`src/rtl/count_monitor_if.sv`:
```
`default_nettype none
// ============================================================================
// Module      : count_monitor_if
// Description : Bundles the observed count bus, the statistics clear and the
//               monitor status/statistics outputs.
//               master : drives y and clr, observes status (counter/testbench)
//               slave  : samples y and clr, drives status (count_monitor)
// Signals     : y          [W-1:0] count value under observation
//               clr                synchronous clear of err_cnt / wrap_cnt
//               locked             monitor is in the LOCKED state
//               err_pulse          one-cycle step-error pulse
//               wrap_pulse         one-cycle wrap-around pulse
//               err_cnt    [7:0]   saturating error count
//               wrap_cnt   [7:0]   wrap count, modulo 256
// Revision    : 1.0 - initial release
// ============================================================================
interface count_monitor_if #(
    parameter int W = 8
);
    logic [W-1:0] y;
    logic         clr;
    logic         locked;
    logic         err_pulse;
    logic         wrap_pulse;
    logic [7:0]   err_cnt;
    logic [7:0]   wrap_cnt;

    modport master (
        output y,
        output clr,
        input  locked,
        input  err_pulse,
        input  wrap_pulse,
        input  err_cnt,
        input  wrap_cnt
    );

    modport slave (
        input  y,
        input  clr,
        output locked,
        output err_pulse,
        output wrap_pulse,
        output err_cnt,
        output wrap_cnt
    );
endinterface : count_monitor_if
`default_nettype wire

```
`src/rtl/count_monitor.sv`:
```
`default_nettype none
// ============================================================================
// Module      : count_monitor
// Description : Receive-side checker for a free-running counter bus. Locks
//               onto a clean +1 sequence, then flags every broken step and
//               counts wrap-arounds. All outputs are registered.
// Ports       : clk   - sole clock, rising edge
//               res   - asynchronous active-low reset
//               bus   - count_monitor_if.slave (y, clr in; status out)
// Parameters  : W           - count bus width
//               LOCK_CYCLES - consecutive good steps needed to lock (1..15)
// Revision    : 1.0 - initial release
// ============================================================================
module count_monitor #(
    parameter int W           = 8,
    parameter int LOCK_CYCLES = 4
) (
    input  wire                   clk,
    input  wire                   res,
    count_monitor_if.slave        bus
);

    typedef enum logic [1:0] {
        ST_IDLE   = 2'd0,
        ST_SYNC   = 2'd1,
        ST_LOCKED = 2'd2
    } state_t;

    localparam logic [3:0]   c_lock_run = 4'(LOCK_CYCLES);
    localparam logic [W-1:0] c_all_ones = {W{1'b1}};

    state_t       state_q, state_d;
    logic [W-1:0] prev_q, prev_d;
    logic [3:0]   run_q, run_d;
    logic         err_pulse_q, err_pulse_d;
    logic         wrap_pulse_q, wrap_pulse_d;
    logic [7:0]   err_cnt_q, err_cnt_d;
    logic [7:0]   wrap_cnt_q, wrap_cnt_d;

    logic         w_good;
    logic [3:0]   w_run_inc;

    // The +1 comparison wraps naturally at W bits, so all-ones -> 0 is good.
    assign w_good    = (bus.y == prev_q + W'(1));
    assign w_run_inc = run_q + 4'd1;

    always_comb begin
        state_d      = state_q;
        prev_d       = bus.y;
        run_d        = run_q;
        err_pulse_d  = 1'b0;
        wrap_pulse_d = 1'b0;
        err_cnt_d    = err_cnt_q;
        wrap_cnt_d   = wrap_cnt_q;

        case (state_q)
            ST_IDLE: begin
                // First edge after reset only seeds prev.
                state_d = ST_SYNC;
                run_d   = 4'd0;
            end
            ST_SYNC: begin
                // Errors are never reported while hunting for lock.
                if (w_good) begin
                    if (w_run_inc == c_lock_run) begin
                        state_d = ST_LOCKED;
                        run_d   = 4'd0;
                    end else begin
                        run_d = w_run_inc;
                    end
                end else begin
                    run_d = 4'd0;
                end
            end
            ST_LOCKED: begin
                if (w_good) begin
                    if (prev_q == c_all_ones) begin
                        wrap_pulse_d = 1'b1;
                        wrap_cnt_d   = wrap_cnt_q + 8'd1;
                    end
                end else begin
                    err_pulse_d = 1'b1;
                    if (err_cnt_q != 8'hFF) begin
                        err_cnt_d = err_cnt_q + 8'd1;
                    end
                    state_d = ST_SYNC;
                    run_d   = 4'd0;
                end
            end
            default: begin
                state_d = ST_IDLE;
                run_d   = 4'd0;
            end
        endcase

        // Clear wins over any increment on the same edge; pulses untouched.
        if (bus.clr) begin
            err_cnt_d  = 8'd0;
            wrap_cnt_d = 8'd0;
        end
    end

    always_ff @(posedge clk or negedge res) begin
        if (!res) begin
            state_q      <= ST_IDLE;
            prev_q       <= '0;
            run_q        <= 4'd0;
            err_pulse_q  <= 1'b0;
            wrap_pulse_q <= 1'b0;
            err_cnt_q    <= 8'd0;
            wrap_cnt_q   <= 8'd0;
        end else begin
            state_q      <= state_d;
            prev_q       <= prev_d;
            run_q        <= run_d;
            err_pulse_q  <= err_pulse_d;
            wrap_pulse_q <= wrap_pulse_d;
            err_cnt_q    <= err_cnt_d;
            wrap_cnt_q   <= wrap_cnt_d;
        end
    end

    assign bus.locked     = (state_q == ST_LOCKED);
    assign bus.err_pulse  = err_pulse_q;
    assign bus.wrap_pulse = wrap_pulse_q;
    assign bus.err_cnt    = err_cnt_q;
    assign bus.wrap_cnt   = wrap_cnt_q;

endmodule : count_monitor
`default_nettype wire

```
`src/flat_wrapper.sv`:
```
// flat-port wrapper written by rule: the top's interface ports become plain ports
module count_monitor_flat 
#(
    parameter int W           = 8,
    parameter int LOCK_CYCLES = 4
)
  (clk, res, bus_y, bus_clr, bus_locked, bus_err_pulse, bus_wrap_pulse, bus_err_cnt, bus_wrap_cnt);
  count_monitor_if #(.W(W)) bus_i ();
  input  wire clk;
  input  wire res;
  input wire logic [$bits(bus_i.y)-1:0] bus_y;
  input wire logic [$bits(bus_i.clr)-1:0] bus_clr;
  output wire logic [$bits(bus_i.locked)-1:0] bus_locked;
  output wire logic [$bits(bus_i.err_pulse)-1:0] bus_err_pulse;
  output wire logic [$bits(bus_i.wrap_pulse)-1:0] bus_wrap_pulse;
  output wire logic [$bits(bus_i.err_cnt)-1:0] bus_err_cnt;
  output wire logic [$bits(bus_i.wrap_cnt)-1:0] bus_wrap_cnt;
  assign bus_i.y = bus_y;
  assign bus_i.clr = bus_clr;
  assign bus_locked = bus_i.locked;
  assign bus_err_pulse = bus_i.err_pulse;
  assign bus_wrap_pulse = bus_i.wrap_pulse;
  assign bus_err_cnt = bus_i.err_cnt;
  assign bus_wrap_cnt = bus_i.wrap_cnt;
  count_monitor #(.W(W), .LOCK_CYCLES(LOCK_CYCLES)) u_core (.clk(clk), .res(res), .bus(bus_i));
endmodule
```
`config.mk`:
```
export PLATFORM = asap7
export DESIGN_NAME = count_monitor_flat
export DESIGN_NICKNAME = d
export VERILOG_FILES = /design/src/rtl/count_monitor_if.sv /design/src/rtl/count_monitor.sv /design/src/flat_wrapper.sv
export SDC_FILE = /design/constraint.sdc
export NUM_CORES = 1
export LEC_CHECK = 0
export BUFFER_PORTS_ARGS = -buffer_cell BUFx2_ASAP7_75t_R
export CORE_MARGIN = 3
export CORE_UTILIZATION = 45
export CORNER = BC
export CTS_BUF_LIST = BUFx16f_ASAP7_75t_R
export DETAILED_ROUTE_END_ITERATION = 8
export GPL_ROUTABILITY_DRIVEN = 0
export PLACE_DENSITY = 0.76
export SYNTH_ARGS = -nofsm -noshare
export SYNTH_HDL_FRONTEND = slang
export SYNTH_SLANG_ARGS = --single-unit
export TNS_END_PERCENT = 50
```
`constraint.sdc`:
```
# times in ps, capacitances in fF
create_clock -name clk -period 310 [get_ports clk]
set_input_delay 77.5 -clock clk [delete_from_list [all_inputs] [get_ports clk]]
set_output_delay 77.5 -clock clk [all_outputs]
set_load 1 [all_outputs]
```
==> out/metrics.yaml, run 1 <==
sta:
  fin_crit_ps: 265
  skew_ps: 2.38
  maxSlewHeadroom_pct: 66.3
  drv_slew: 0
  tightest_slew_ps: 108
  grt_setup_unrepaired: "false"
  fmax_ghz: 3.78
  timing.final.crit_share_pct: 85.4
  setup_viol: 0
  holdWs_ps: 47.0
  finalSetupTns_ps: 0
  finalHoldViolCount: 0
routing:
  routedWlPerCell_um: 1.64
  drtAntennaViolNets: 0
  m3WireLength_um: 237
  drtPass1Iterations: 2
  num_vias: 1768
  drt_iter0_drc: 34
  wl_m2_um: 171
  routed_via_density: 6.08
  drc: 0
  routed_wl_um: 478
  m4_length_um: 56
worst_setup_path:
  worstPathArrival_ps: 281
  r2r_start: "u_core.prev_q[0]$_DFF_PN0_"
  r2r_cells: 7
  max_stage_delay_ps: 56
  startpoint: "u_core.prev_q[0]$_DFF_PN0_"
  crit_type: "flop to flop"
  cp.required_ps: 326
  worstPathMaxFanout: 8
  crit_path_top_delay_cell: "DFFASRHQNx1"
  r2r_setup_slack_ps: 45
  r2r-end: "u_core.bus.wrap_cnt[3]$_DFFE_PN0P_"
  start_kind: "flop"
  cp_cell_sequence: "OR4x2 > OR4x1 > XNOR2x1 > AND3x2 > AND4x1 > XNOR2x2 > AND2x2"
  endpoint_kind: "flop"
min_path:
  hold_path.class: "flop to flop"
  min_delay_path_depth: 1
  hp-start: "u_core.bus.err_cnt[5]$_DFFE_PN0P_"
  hold_end: "u_core.bus.err_cnt[5]$_DFFE_PN0P_"
power_and_ir_drop:
  p_leak_nw: 16.2
  vdd_ir_drop_max_mv: 4.32
  power_density_nw_per_um2: 10700
synth:
  syn_area_per_cell_um2: 0.151
  synth_cell_types: 31
  yosysWarnings: 1
  yosysTopAreaCellShare_pct: 46.9
  seq_area_frac_synth_pct: 46.9
  yosysTopAreaCell: "DFFASRHQNx1"
  ys.flop_type: "DFFASRHQNx1"
  synth_area_um2: 25.9
  synth_most_common_cell: "DFFASRHQNx1"
  synthTopCellsByArea: "DFFASRHQNx1 47%, OA21x2 4.7%, XNOR2x2 4.3%"
  netlist_instances: 171
  synth_commonest_cells: "32 x DFFASRHQNx1, 25 x INVx1, 12 x OA21x2, 11 x NOR2x1, 9 x AND3x1"
  async_reset_ff_share_pct: 100
  ys_seq_elements: 32
die:
  num_rows: 27
  die_h_um: 13.6
  core_region_area_um2: 54.7
  die-area_um2: 184
  ios: 30
  initial_utilization_pct: 47.3
  die_w_um: 13.6
finish:
  finalNetCount: 247
  final_core_util_pct: 59.3
  diodes: 0
  drive_above_1_share_pct: 33.8
  syn2layout_area_growth_pct: 25.5
global_routing:
  grt_max_degree: 33
  grt_pass1_wl_um: 785
  grt_usage_pct: 3.35
  grt_pass1_vias: 1631
  grt_overflow: 0
clocking:
  cts_tree: "done"
  cts_resized: 0
  clk_latency_ps: 31
  cts_root_buf: "BUFx16f"
  htree_levels: 2
  holdBufCountCts: 0
  cts_buffer_depth: 2
  clock-sinks: 32
  cts_buffers: 5
  clkSlewWorstSetupHoldPaths_ps: 8
  cts_setup_buffers: 0
place:
  port-buffer-count: 29
  post-dp-hpwl_um: 378
run_status:
  status: "finished, final reports clean"
run:
  maxCapViolations: 0
==> power by group <==
| group | switching (W) | total (W) | internal [W] |
|---|---|---|---|
| clock network | 0.0000691 | 0.000219 | 0.000150 |
| registers | 0.00000261 | 0.000100 | 0.0000977 |
| logic | 0.0000168 | 0.0000285 | 0.0000118 |
==> logic make-up (layout without fill, tap and decap cells) <==
group                  count (synthesis)  in the layout  share of synthesized area (%)
flip-flops                            32             32                           46.9
AND/OR/NAND/NOR                       64             64                           25.5
other                                  1             32                          0.169
AO/OA/AOI/OAI                         35             35                           14.9
buffers and inverters                 27             62                           5.07
XOR/XNOR                              12             12                           7.50
==> per-stage QoR <==
stage / instances / cell area, um^2 / setup WS, ps / power [W]
after floorplan: 202 / 27.2 / 55.2 / 0.000123
after global placement: 283 / 30.7 / 37.0 / 0.000130
after detailed placement: 283 / 30.7 / 34.4 / 0.000130
after CTS: 291 / 32.5 / 46.3 / 0.000351
after global routing: 291 / 32.5 / 39.9 / 0.000358
final: 291 / 32.5 / 45.4 / 0.000348
==> state kept, by name, indices dropped and copies added, names as in the netlist <==
register,count
u_core.run_q,4
u_core.prev_q,8
u_core.state_q,2
u_core.bus.wrap_pulse,1
u_core.bus.err_cnt,8
u_core.bus.err_pulse,1
u_core.bus.wrap_cnt,8
==> worst max-delay path: cells and delay by family (launching register included) <==
family                    cells  cell delay (ps)
DFF                           1               56
xor gates and xnor gates      2               34
and+or+nand+nor               5              157
==> metal layers <==
metal	GRT usage [%]	share of wire (%)	vias up
M1	-	-	685
M2	6.75	36	974
M3	6.59	50	88
M4	2.04	12	21
M5	0.906	2.7	0
M6	0	0	0
M7	0	0	-
==> area by class of cell <==
| class | count | area (um^2) |
|---|---|---|
| Clock buffer | 5 | 1.60 |
| Clock inverter | 3 | 0.175 |
| Fill cell | 311 | 22.2 |
| Inverter | 25 | 1.09 |
| Multi-Input combinational cell | 111 | 12.4 |
| Sequential cell | 32 | 12.1 |
| Tap cell | 54 | 1.57 |
| Tie cell | 32 | 1.40 |
| Timing Repair Buffer | 29 | 2.11 |
==> layout by cell type, fill, tap and decap left out, drive strengths merged, types with 3 or more instances in the layout <==
master and count:
NAND2 4, BUF 34, INV 28, OA21 12, AND2 6, AND3 11
OR2 4, AO21 7, DFFASRHQN 32, TIEHI 32, NOR2 11, OA211 5
AND5 3, OAI21 4, AOI21 4, OR4 5, XNOR2 8, XOR2 4
OR3 8, AND4 7
==> how the worst max path moves through the flow <==
stage                                          to  slack (ps)
2_1_floorplan  u_core.bus.wrap_cnt[5]$_DFFE_PN0P_          55
3_3_place_gp   u_core.bus.wrap_cnt[5]$_DFFE_PN0P_          37
3_5_place_dp   u_core.bus.wrap_cnt[5]$_DFFE_PN0P_          34
4_1_cts        u_core.bus.wrap_cnt[3]$_DFFE_PN0P_          46
5_1_grt        u_core.bus.wrap_cnt[3]$_DFFE_PN0P_          40
6_report       u_core.bus.wrap_cnt[3]$_DFFE_PN0P_          45
Note: power is estimated with default switching activity, not from simulation.
==> run 2: changes to the inputs <==
--- a/config.mk
+++ b/config.mk
@@ -12,7 +12,7 @@
 export CTS_BUF_LIST = BUFx16f_ASAP7_75t_R
 export DETAILED_ROUTE_END_ITERATION = 8
 export GPL_ROUTABILITY_DRIVEN = 0
-export PLACE_DENSITY = 0.76
+export PLACE_DENSITY_LB_ADDON = 0.08
 export SYNTH_ARGS = -nofsm -noshare
 export SYNTH_HDL_FRONTEND = slang
 export SYNTH_SLANG_ARGS = --single-unit
==> run 2 against run 1 <==
  * Wire length is 10% higher
  * First-iteration DRC count is 97% higher
  * Highest routed layer unchanged
  * Clock-buffer cell count stayed put
  * Largest power group unchanged
  * Combinational power hardly changed
  * Core utilization stayed put
  * Flip-flop and latch count stayed put
  * Critical path depth stayed put
  * Total power is 0.40% higher
  * Via count is 2.0% lower
  * Worst setup slack worse by 1.2 ps
  * Sequential power hardly changed
==> out/metrics.yaml, run 2 (synthesized netlist as in run 1, its figures left out) <==
finish:
  diodes: 0  # unchanged
  regArea_um2: 12.1  # unchanged
  syn2layout_area_growth_pct: 25.5  # unchanged
  fill_cells: 289  # was 311
  multi_input_area_um2: 12.4  # unchanged
  mostFrequentLayoutCells: "32 x DFFASRHQNx1, 32 x TIEHIx1, 29 x BUFx2"  # unchanged
  drive_above_1_share_pct: 34.2  # was 33.8%
  finalNetCount: 247  # unchanged
sta:
  setup_viol: 0  # unchanged
  fmax_ghz: 3.76  # was 3.78 GHz
  timing.final.crit_share_pct: 85.8  # was 85.4%
  maxSlewHeadroom_pct: 68.0  # was 66.3%
  finalHoldViolCount: 0  # unchanged
  fin_crit_ps: 266  # was 265 ps
  holdWs_ps: 47.0  # about the same
  drv_slew: 0  # unchanged
  tightest_slew_ps: 102  # was 108 ps
  grt_setup_unrepaired: "false"  # unchanged
  skew_ps: 2.50  # was 2.38 ps
  finalSetupTns_ps: 0  # unchanged
power_and_ir_drop:
  power_density_nw_per_um2: 10700  # about the same
  p_sw_w: 0.0000901  # was 0.0000885 W
  clockPowerShare_pct: 63.0  # was 62.9%
  finalPower_w: 0.000349  # was 0.000348 W
  p_leak_nw: 16.2  # unchanged
  swShare_pct: 25.8  # was 25.5%
  vdd_ir_drop_max_mv: 4.92  # was 4.32 mV
  seqPwrFrac_pct: 28.8  # was 28.9%
  intPower_w: 0.000259  # about the same
  p_comb_share_pct: 8.2  # about the same
routing:
  drc: 0  # unchanged
  drtPass1Iterations: 4  # was 2
  routed_via_density: 5.96  # was 6.08
  num_vias: 1733  # was 1768
  routedWlPerCell_um: 1.81  # was 1.64 um
  routed_wl_um: 526  # was 478 um
  drtAntennaViolNets: 0  # unchanged
  drt_iter0_drc: 67  # was 34
clocking:
  cts_setup_buffers: 0  # unchanged
  cts_root_buf: "BUFx16f"  # unchanged
  clkSlewWorstSetupHoldPaths_ps: 8  # about the same
  clock-sinks: 32  # unchanged
  cts_buffers: 5  # unchanged
  cts_buffer_depth: 2  # unchanged
  clk_latency_ps: 31  # about the same
  holdBufCountCts: 0  # unchanged
  cts_resized: 0  # unchanged
  htree_levels: 2  # unchanged
  cts_tree: "done"  # unchanged
die:
  ios: 30  # unchanged
  die_w_um: 13.6  # unchanged
  initial_utilization_pct: 47.3  # unchanged
  core_region_area_um2: 54.7  # unchanged
  die-area_um2: 184  # unchanged
  die_h_um: 13.6  # unchanged
  num_rows: 27  # unchanged
worst_setup_path:
  r2r_start: "u_core.prev_q[0]$_DFF_PN0_"  # unchanged
  cp_cell_sequence: "OR4x2 > OR4x1 > XNOR2x1 > AND3x2 > AND4x1 > XNOR2x2 > AND2x2"  # unchanged
  endpoint_kind: "flop"  # unchanged
  r2r_setup_slack_ps: 44  # was 45 ps
  worstPathArrival_ps: 282  # was 281 ps
  worstPathMaxFanout: 8  # unchanged
  cp.required_ps: 326  # about the same
  max_stage_delay_ps: 57  # was 56 ps
  crit_type: "flop to flop"  # unchanged
  r2r-end: "u_core.bus.wrap_cnt[3]$_DFFE_PN0P_"  # unchanged
  r2r_cells: 7  # unchanged
  crit_path_top_delay_cell: "DFFASRHQNx1"  # unchanged
  start_kind: "flop"  # unchanged
min_path:
  min_delay_path_depth: 1  # unchanged
  hold_end: "u_core.prev_q[1]$_DFF_PN0_"  # was u_core.bus.err_cnt[5]$_DFFE_PN0P_
  hp-start: "bus_y[1]"  # was u_core.bus.err_cnt[5]$_DFFE_PN0P_
  hold_path.class: "primary input to flop"  # was flop to flop
place:
  post-dp-hpwl_um: 411  # was 378 um
  port-buffer-count: 29  # unchanged
run:
  maxCapViolations: 0  # unchanged
global_routing:
  grt_overflow: 0  # unchanged
  grt_pass1_vias: 1695  # was 1631
  grt_usage_pct: 3.55  # was 3.35%
  grt_max_degree: 33  # unchanged
  grt_pass1_wl_um: 840  # was 785 um
run_status:
  status: "finished, final reports clean"  # unchanged
-- run 2: changes by cell type in the layout (fill, tap and decap cells not counted) --
cell	before	now
INVx2	1	3
INVx3	1	0
INVx1	26	25
-- run 2: layer usage --
layer	global-route usage, %	routed length, um	part of all wire [%]
M7	0	0	0
M5	1.28	26	4.9
M6	0	0	0
M3	6.97	255	48
M2	7.09	185	35
M4	1.96	59	11
-- run 2: worst max path at each step --
stage | startpoint | end | slack, ps | cells after the start
final | u_core.prev_q[0]$_DFF_PN0_ | u_core.bus.wrap_cnt[3]$_DFFE_PN0P_ | 44 | 7
after global routing | u_core.prev_q[0]$_DFF_PN0_ | u_core.bus.wrap_cnt[3]$_DFFE_PN0P_ | 36 | 7
after CTS | u_core.prev_q[0]$_DFF_PN0_ | u_core.bus.wrap_cnt[3]$_DFFE_PN0P_ | 44 | 7
after detailed placement | bus_y[3] | u_core.bus.wrap_cnt[5]$_DFFE_PN0P_ | 34 | 8
after global placement | bus_y[3] | u_core.bus.wrap_cnt[5]$_DFFE_PN0P_ | 37 | 8
after floorplan | bus_y[3] | u_core.bus.wrap_cnt[5]$_DFFE_PN0P_ | 55 | 7
-- run 2: power by group through the flow --
stage	sequential (W)	combinational, W	clock (W)
6_report	0.000100	0.0000287	0.000220
5_1_grt	0.000100	0.0000305	0.000227
3_5_place_dp	0.000102	0.0000287	0
4_1_cts	0.000100	0.0000288	0.000223
2_1_floorplan	0.000102	0.0000213	0
3_3_place_gp	0.000102	0.0000283	0
-- run 2: metrics by stage --
stage | utilization (%) | instance area (um^2) | cells | worst slack [ps]
floorplan | - | 27.2 | 202 | 55.2
global placement | 56.1 | 30.7 | 283 | 37.3
detailed placement | 56.1 | 30.7 | 283 | 34.2
CTS | 59.3 | 32.5 | 291 | 43.8
global route | 59.3 | 32.5 | 291 | 35.8
finish | 59.3 | 32.5 | 291 | 44.2
-- run 2: worst max-delay path: cells and delay by family, from the launching register on --
family,cells,cell delay (ps)
DFF,1,57
xor gates and xnor gates,2,35
and+or+nand+nor,5,157
-- run 2: layout make-up --
class | count | share of cell area (%)
Tie cell | 32 | 4.31
Inverter | 25 | 3.37
Clock buffer | 5 | 4.94
Tap cell | 54 | 4.85
Multi-Input combinational cell | 111 | 38.1
Clock inverter | 3 | 0.539
Timing Repair Buffer | 29 | 6.51
Sequential cell | 32 | 37.4
